<file path="src/rtl/matvec_sequencer_if.sv">
// Host and dot-product-engine signal bundle for matvec_sequencer.
// The bias-write signals exist only when MATVEC_BIAS_EN is defined.
interface matvec_sequencer_if #(
  parameter int W      = 16,
  parameter int N_ROWS = 8,
  parameter int RW     = 3
);
  logic                     w_we;
  logic [RW-1:0]            w_row;
  logic [2:0]               w_col;
  logic [W-1:0]             w_data;
  logic [7:0][W-1:0]        x;
  logic                     start;
  logic                     busy;
  logic                     done;
  logic [N_ROWS-1:0][W-1:0] y;
  logic [7:0][W-1:0]        dp_a;
  logic [7:0][W-1:0]        dp_b;
  logic                     dp_rst;
  logic [W-1:0]             dp_out;
  logic                     dp_valid;
`ifdef MATVEC_BIAS_EN
  logic                     b_we;
  logic [RW-1:0]            b_row;
  logic [W-1:0]             b_data;

  modport slave (
    input  w_we, w_row, w_col, w_data, x, start, dp_out, dp_valid,
    input  b_we, b_row, b_data,
    output busy, done, y, dp_a, dp_b, dp_rst
  );
  modport master (
    output w_we, w_row, w_col, w_data, x, start, dp_out, dp_valid,
    output b_we, b_row, b_data,
    input  busy, done, y, dp_a, dp_b, dp_rst
  );
`else
  modport slave (
    input  w_we, w_row, w_col, w_data, x, start, dp_out, dp_valid,
    output busy, done, y, dp_a, dp_b, dp_rst
  );
  modport master (
    output w_we, w_row, w_col, w_data, x, start, dp_out, dp_valid,
    input  busy, done, y, dp_a, dp_b, dp_rst
  );
`endif
endinterface

</file>
<file path="src/rtl/matvec_sequencer.sv">
// Matrix-vector sequencer driving an 8-wide dot-product engine, one row per pass.
// Optional per-row saturating bias on capture: define MATVEC_BIAS_EN.
module matvec_sequencer #(
  parameter int W      = 16,
  parameter int N_ROWS = 8,
  parameter int RW     = 3
) (
  input  logic               clk,
  input  logic               rst,
  matvec_sequencer_if.slave  bus
);

  typedef enum logic [1:0] {
    ST_IDLE = 2'd0,
    ST_KICK = 2'd1,
    ST_WAIT = 2'd2,
    ST_DONE = 2'd3
  } state_t;

  state_t                         state_r;
  state_t                         state_s;
  logic [RW-1:0]                  row_r;
  logic [N_ROWS-1:0][7:0][W-1:0]  wgt_r;
  logic [7:0][W-1:0]              x_r;
  logic [7:0][W-1:0]              dp_a_r;
  logic [N_ROWS-1:0][W-1:0]       y_r;
  logic                           busy_r;
  logic                           done_r;
  logic                           dp_rst_r;
  logic                           capture_s;
  logic                           last_row_s;
  logic                           host_wr_ok_s;
  logic [W-1:0]                   y_new_s;

  assign capture_s    = (state_r == ST_WAIT) && bus.dp_valid;
  assign last_row_s   = (int'(row_r) == (N_ROWS - 1));
  assign host_wr_ok_s = !busy_r;

`ifdef MATVEC_BIAS_EN
  logic [N_ROWS-1:0][W-1:0] bias_r;

  function automatic logic [W-1:0] sat_add(input logic [W-1:0] a, input logic [W-1:0] b);
    logic [W:0] sum;
    sum = {a[W-1], a} + {b[W-1], b};
    if (sum[W] != sum[W-1]) begin
      sat_add = sum[W] ? {1'b1, {(W-1){1'b0}}} : {1'b0, {(W-1){1'b1}}};
    end else begin
      sat_add = sum[W-1:0];
    end
  endfunction

  // Bias bank, frozen while a run is in progress
  always_ff @(posedge clk or posedge rst) begin
    if (rst) begin
      bias_r <= '0;
    end else if (bus.b_we && host_wr_ok_s && (int'(bus.b_row) < N_ROWS)) begin
      bias_r[bus.b_row] <= bus.b_data;
    end
  end

  // Capture value: engine result plus row bias, clamped to the W-bit range
  always_comb begin
    y_new_s = sat_add(bus.dp_out, bias_r[row_r]);
  end
`else
  // Capture value: engine result passed through untouched
  always_comb begin
    y_new_s = bus.dp_out;
  end
`endif

  // Weight bank, frozen while a run is in progress
  always_ff @(posedge clk or posedge rst) begin
    if (rst) begin
      wgt_r <= '0;
    end else if (bus.w_we && host_wr_ok_s && (int'(bus.w_row) < N_ROWS)) begin
      wgt_r[bus.w_row][bus.w_col] <= bus.w_data;
    end
  end

  // FSM state register
  always_ff @(posedge clk or posedge rst) begin
    if (rst) begin
      state_r <= ST_IDLE;
    end else begin
      state_r <= state_s;
    end
  end

  // FSM next state; no timeout while waiting on the engine
  always_comb begin
    state_s = state_r;
    case (state_r)
      ST_IDLE: begin
        if (bus.start) begin
          state_s = ST_KICK;
        end else begin
          state_s = ST_IDLE;
        end
      end
      ST_KICK: state_s = ST_WAIT;
      ST_WAIT: begin
        if (bus.dp_valid) begin
          if (last_row_s) begin
            state_s = ST_DONE;
          end else begin
            state_s = ST_KICK;
          end
        end else begin
          state_s = ST_WAIT;
        end
      end
      ST_DONE: state_s = ST_IDLE;
      default: state_s = ST_IDLE;
    endcase
  end

  // Registered outputs, operand latches, row counter and result capture
  always_ff @(posedge clk or posedge rst) begin
    if (rst) begin
      busy_r   <= 1'b0;
      done_r   <= 1'b0;
      dp_rst_r <= 1'b1;
      row_r    <= '0;
      x_r      <= '0;
      dp_a_r   <= '0;
      y_r      <= '0;
    end else begin
      busy_r   <= (state_s != ST_IDLE);
      done_r   <= (state_s == ST_DONE);
      // Engine only leaves reset during WAIT, so each row restarts its count
      dp_rst_r <= (state_s != ST_WAIT);
      if ((state_r == ST_IDLE) && bus.start) begin
        x_r   <= bus.x;
        row_r <= '0;
      end
      if (state_r == ST_KICK) begin
        dp_a_r <= wgt_r[row_r];
      end
      if (capture_s) begin
        y_r[row_r] <= y_new_s;
        if (!last_row_s) begin
          row_r <= row_r + RW'(1);
        end
      end
    end
  end

  assign bus.busy   = busy_r;
  assign bus.done   = done_r;
  assign bus.dp_rst = dp_rst_r;
  assign bus.dp_a   = dp_a_r;
  assign bus.dp_b   = x_r;
  assign bus.y      = y_r;

endmodule

</file>
<file path="src/flat_wrapper.sv">
// flat-port wrapper written by rule: the top's interface ports become plain ports
module matvec_sequencer_flat 
#(
  parameter int W      = 16,
  parameter int N_ROWS = 8,
  parameter int RW     = 3
)
  (clk, rst, bus_w_we, bus_w_row, bus_w_col, bus_w_data, bus_x, bus_start, bus_dp_out, bus_dp_valid, bus_busy, bus_done, bus_y, bus_dp_a, bus_dp_b, bus_dp_rst);
  matvec_sequencer_if #(.W(W), .N_ROWS(N_ROWS), .RW(RW)) bus_i ();
  input  logic clk;
  input  logic rst;
  input wire logic [$bits(bus_i.w_we)-1:0] bus_w_we;
  input wire logic [$bits(bus_i.w_row)-1:0] bus_w_row;
  input wire logic [$bits(bus_i.w_col)-1:0] bus_w_col;
  input wire logic [$bits(bus_i.w_data)-1:0] bus_w_data;
  input wire logic [$bits(bus_i.x)-1:0] bus_x;
  input wire logic [$bits(bus_i.start)-1:0] bus_start;
  input wire logic [$bits(bus_i.dp_out)-1:0] bus_dp_out;
  input wire logic [$bits(bus_i.dp_valid)-1:0] bus_dp_valid;
  output wire logic [$bits(bus_i.busy)-1:0] bus_busy;
  output wire logic [$bits(bus_i.done)-1:0] bus_done;
  output wire logic [$bits(bus_i.y)-1:0] bus_y;
  output wire logic [$bits(bus_i.dp_a)-1:0] bus_dp_a;
  output wire logic [$bits(bus_i.dp_b)-1:0] bus_dp_b;
  output wire logic [$bits(bus_i.dp_rst)-1:0] bus_dp_rst;
  assign bus_i.w_we = bus_w_we;
  assign bus_i.w_row = bus_w_row;
  assign bus_i.w_col = bus_w_col;
  assign bus_i.w_data = bus_w_data;
  assign bus_i.x = bus_x;
  assign bus_i.start = bus_start;
  assign bus_i.dp_out = bus_dp_out;
  assign bus_i.dp_valid = bus_dp_valid;
  assign bus_busy = bus_i.busy;
  assign bus_done = bus_i.done;
  assign bus_y = bus_i.y;
  assign bus_dp_a = bus_i.dp_a;
  assign bus_dp_b = bus_i.dp_b;
  assign bus_dp_rst = bus_i.dp_rst;
  matvec_sequencer #(.W(W), .N_ROWS(N_ROWS), .RW(RW)) u_core (.clk(clk), .rst(rst), .bus(bus_i));
endmodule
</file>
<file path="config.mk">
export PLATFORM = ihp-sg13g2
export DESIGN_NAME = matvec_sequencer_flat
export DESIGN_NICKNAME = d
export VERILOG_FILES = /design/src/rtl/matvec_sequencer_if.sv /design/src/rtl/matvec_sequencer.sv /design/src/flat_wrapper.sv
export SDC_FILE = /design/constraint.sdc
export NUM_CORES = 2
export LEC_CHECK = 0
export ABC_AREA = 0
export ABC_CLOCK_PERIOD_IN_PS = 33600
export BUFFER_PORTS_ARGS = -buffer_cell sg13g2_buf_2
export CAP_MARGIN = 25
export CORE_MARGIN = 17
export CORE_UTILIZATION = 55
export CTS_BUF_LIST = sg13g2_buf_4 sg13g2_buf_8
export CTS_CLUSTER_DIAMETER = 200
export DETAILED_ROUTE_END_ITERATION = 10
export PLACE_DENSITY = 0.77
export SLEW_MARGIN = 0
export SYNTH_ARGS = -nofsm -noshare
export SYNTH_HDL_FRONTEND = slang
export SYNTH_SLANG_ARGS = --single-unit
</file>
<file path="constraint.sdc">
create_clock -name clk -period 33.6 [get_ports clk]
set_input_delay 5.04 -clock clk [delete_from_list [all_inputs] [get_ports clk]]
set_output_delay 5.04 -clock clk [all_outputs]
set_load 0.02 [all_outputs]
</file>
==> results.py <==
metrics = {
    "sta": {
        "skew_ns": 0.0149,
        "rsz0062_at_grt": "no",
        "setup_tns_ns": 0,
        "relSlewSlack": 0.705,
        "fmaxAchievable_ghz": 0.137,
        "drv_fanout": 1,
        "worst_pin_slew_ns": 0.739,
        "final.period_utilization": 0.218,
        "min_period_ns": 7.32,
        "hold_violations": 0,
        "setup-violations-final": 0,
        "maxSlewViolCount": 0,
    },
    "power_and_ir_drop": {
        "p_int_w": 0.00371,
        "comb_power_share": 0.208,
        "clock_power_share": 0.198,
        "p_per_area_nw_per_um2": 38.3,
        "p_seq_frac": 0.594,
        "switching_share": 0.231,
        "irDropWorstVdd_v": 0.000589,
        "leakagePower_nw": 6190,
        "switching_power_w": 0.00112,
    },
    "finish": {
        "final_util": 0.599,
        "multi_input_area_um2": 40000,
        "fin_area_um2": 126000,
        "antennaDiodeCount": 0,
        "fin_cells": 5646,
        "final_cell_mix": "1677 x mux2_1, 1416 x dfrbpq_1, 784 x buf_1",
        "fin_nets": 5804,
        "syn2layout_area_growth_pct": 7.88,
        "drive_above_1_share": 0.146,
        "regArea_um2": 69400,
        "fillCellCount": 9768,
        "final_common_cell": "mux2_1",
    },
    "placement": {
        "finalWeightedCongestion": 0.481,
        "dp_hpwl_um": 186000,
        "place_inst": 5405,
        "portBuffers": 557,
        "postPlaceCellArea_um2": 121000,
    },
    "global_routing": {
        "grt_max_degree": 17,
        "antenna_found_initial": 0,
        "grt_pass1_vias": 43244,
        "grt_pass1_wl_um": 357000,
        "grt_use_total": 0.125,
        "grt_overflow_total": 0,
    },
    "setup_path": {
        "worstPathRequired_ns": 33.89,
        "r2r_cells": 11,
        "worstSetupPathType": "input port to async pin",
        "start_kind": "input port",
        "startpoint": "rst",
        "crit_fanout": 8,
        "arrival_ns": 7.61,
        "critPathCaptureType": "async pin",
        "r2r-start": "u_core.row_r[0]$_DFF_PP0_",
    },
    "clock_network": {
        "cts_hold_buf": 0,
        "clock-sinks": 1416,
        "tritoncts": "built",
        "cts-root-buf": "buf_8",
        "cts_buffers": 226,
        "post-cts-setup-buffers": 0,
        "path_clk_slew_ns": 0.03,
        "postCtsResizedCells": 0,
        "cts_buffer_depth": 4,
        "htree_levels": 5,
        "clk_latency_ns": 0.48,
    },
    "die": {
        "boundaryPins": 558,
        "die-area_um2": 246000,
        "die_w_um": 496,
        "core_um2": 211000,
        "fp.dieH_um": 496,
        "core.rowCount": 121,
        "floorplan.initialDensity": 0.555,
        "tap_cells": 0,
    },
    "logic_synthesis": {
        "synth_top_cell_area_share": 0.592,
        "syn_inst": 4561,
        "synth_nets": 4732,
        "synthDistinctLibCells": 33,
        "syn_area_um2": 117000,
        "yosys.area.top_type": "dfrbpq_1",
        "syn_area_per_cell_um2": 25.7,
        "ys_ff_latch": 1416,
        "synth_area_leaders": "dfrbpq_1 59%, mux2_1 26%, buf_8 2.5%",
        "synth_warnings": 1,
        "synth_seq_area_share": 0.592,
    },
    "run_status": {
        "violations": "max-fanout violations",
        "outcome": "finished, violations left",
    },
    "routing": {
        "drtIter0Drc": 2050,
        "drc": 0,
        "wl_per_cell_um": 43.6,
        "drt_pass1_iterations": 5,
        "via_per_inst": 7.10,
        "num_vias": 40073,
        "drtAntennaViolNets": 0,
        "wirelength_um": 246000,
    },
    "hold_path": {
        "hp-class": "flip-flop to flip-flop",
        "hp-start": "u_core.bus.dp_a[62]$_DFFE_PP0P_",
        "hold_depth": 2,
    },
    "run": {
        "drv_cap": 0,
    },
}
==> per-layer routing <==
| metal | vias up | GRT usage | wire length [um] |
|---|---|---|---|
| Metal4 | 8 | 0.000453 | 4530 |
| Metal5 | - | 0 | 27 |
| Metal2 | 19775 | 0.271 | 115000 |
| Metal3 | 670 | 0.230 | 126000 |
| Metal1 | 19620 | - | - |
==> critical path, cell delays in order <==
cell	delay, ns
buf_2	0.06
inv_1	0.10
buf_1	0.19
buf_1	0.21
buf_1	0.23
buf_1	0.28
buf_1	0.22
buf_1	0.22
buf_1	0.20
buf_1	0.20
buf_1	0.19
buf_1	0.20
buf_1	0.25
==> power groups by stage <==
| stage | sequential, W | clock, W | combinational (W) |
|---|---|---|---|
| 5_1_grt | 0.00289 | 0.00101 | 0.00108 |
| 4_1_cts | 0.00287 | 0.000948 | 0.00101 |
| 2_1_floorplan | 0.00315 | 0 | 0.000561 |
| 6_report | 0.00287 | 0.000956 | 0.00101 |
| 3_3_place_gp | 0.00289 | 0 | 0.000991 |
| 3_5_place_dp | 0.00289 | 0 | 0.000999 |
==> stage by stage <==
step	hold WS, ns	power (W)	setup WS [ns]
finish	0.296	0.00484	26.28
global route	0.311	0.00498	26.15
CTS	0.301	0.00483	26.34
detailed placement	0.291	0.00389	25.79
global placement	0.288	0.00388	25.86
floorplan	0.297	0.00371	4.67
==> flip-flops by register name, indices dropped and copies added (netlist names), 2 cells and up <==
signal and cells:
u_core.wgt_r 1024, u_core.bus.dp_a 128, u_core.bus.dp_b 128, u_core.bus.y 128, u_core.row_r 3, u_core.state_r 2
==> cells in the mapped netlist, drive strengths merged <==
| library cell | instances |
|---|---|
| nand3b | 1 |
| o21ai | 12 |
| and4 | 1 |
| a221oi | 93 |
| nor2b | 19 |
| nand3 | 16 |
| mux2 | 1677 |
| inv | 104 |
| nand2b | 73 |
| nor3 | 7 |
| dfrbpq | 1416 |
| mux4 | 5 |
| and3 | 82 |
| nand2 | 31 |
| nor4 | 2 |
| or2 | 9 |
| nor2 | 49 |
| nand4 | 3 |
| a21oi | 92 |
| buf | 497 |
| and2 | 43 |
| a22oi | 211 |
| a21o | 118 |
==> cells by family (layout without fill, tap and decap cells) <==
group,after synthesis,count (layout),synth area share
AND/OR/NAND/NOR,336,336,0.0284
AO/OA/AOI/OAI,526,526,0.0519
multiplexers,1682,1682,0.261
flip-flops,1416,1416,0.592
buffers and inverters,601,1686,0.0663
==> final cells by class <==
type	instances	share of cell area
flip-flops and latches	1416	0.549
multi-input cells	2544	0.317
repair buffers	1341	0.0850
clock buffers	241	0.0450
inverters	104	0.00454
==> worst paths after layout <==
| path | end | slack, ns |
|---|---|---|
| max | u_core.bus.dp_b[83]$_DFFE_PP0P_ | 26.28 |
| min | u_core.bus.dp_a[62]$_DFFE_PP0P_ | 0.30 |
| max reg2reg | u_core.bus.dp_a[86]$_DFFE_PP0P_ | 30.62 |
| min reg2reg | u_core.bus.dp_a[62]$_DFFE_PP0P_ | 0.30 |
| max in group clk | u_core.wgt_r[1017]$_DFFE_PP0P_ | 26.56 |
| min in group asynchronous | u_core.bus.dp_a[28]$_DFFE_PP0P_ | 4.86 |
Power figures use the tool's default switching activity.
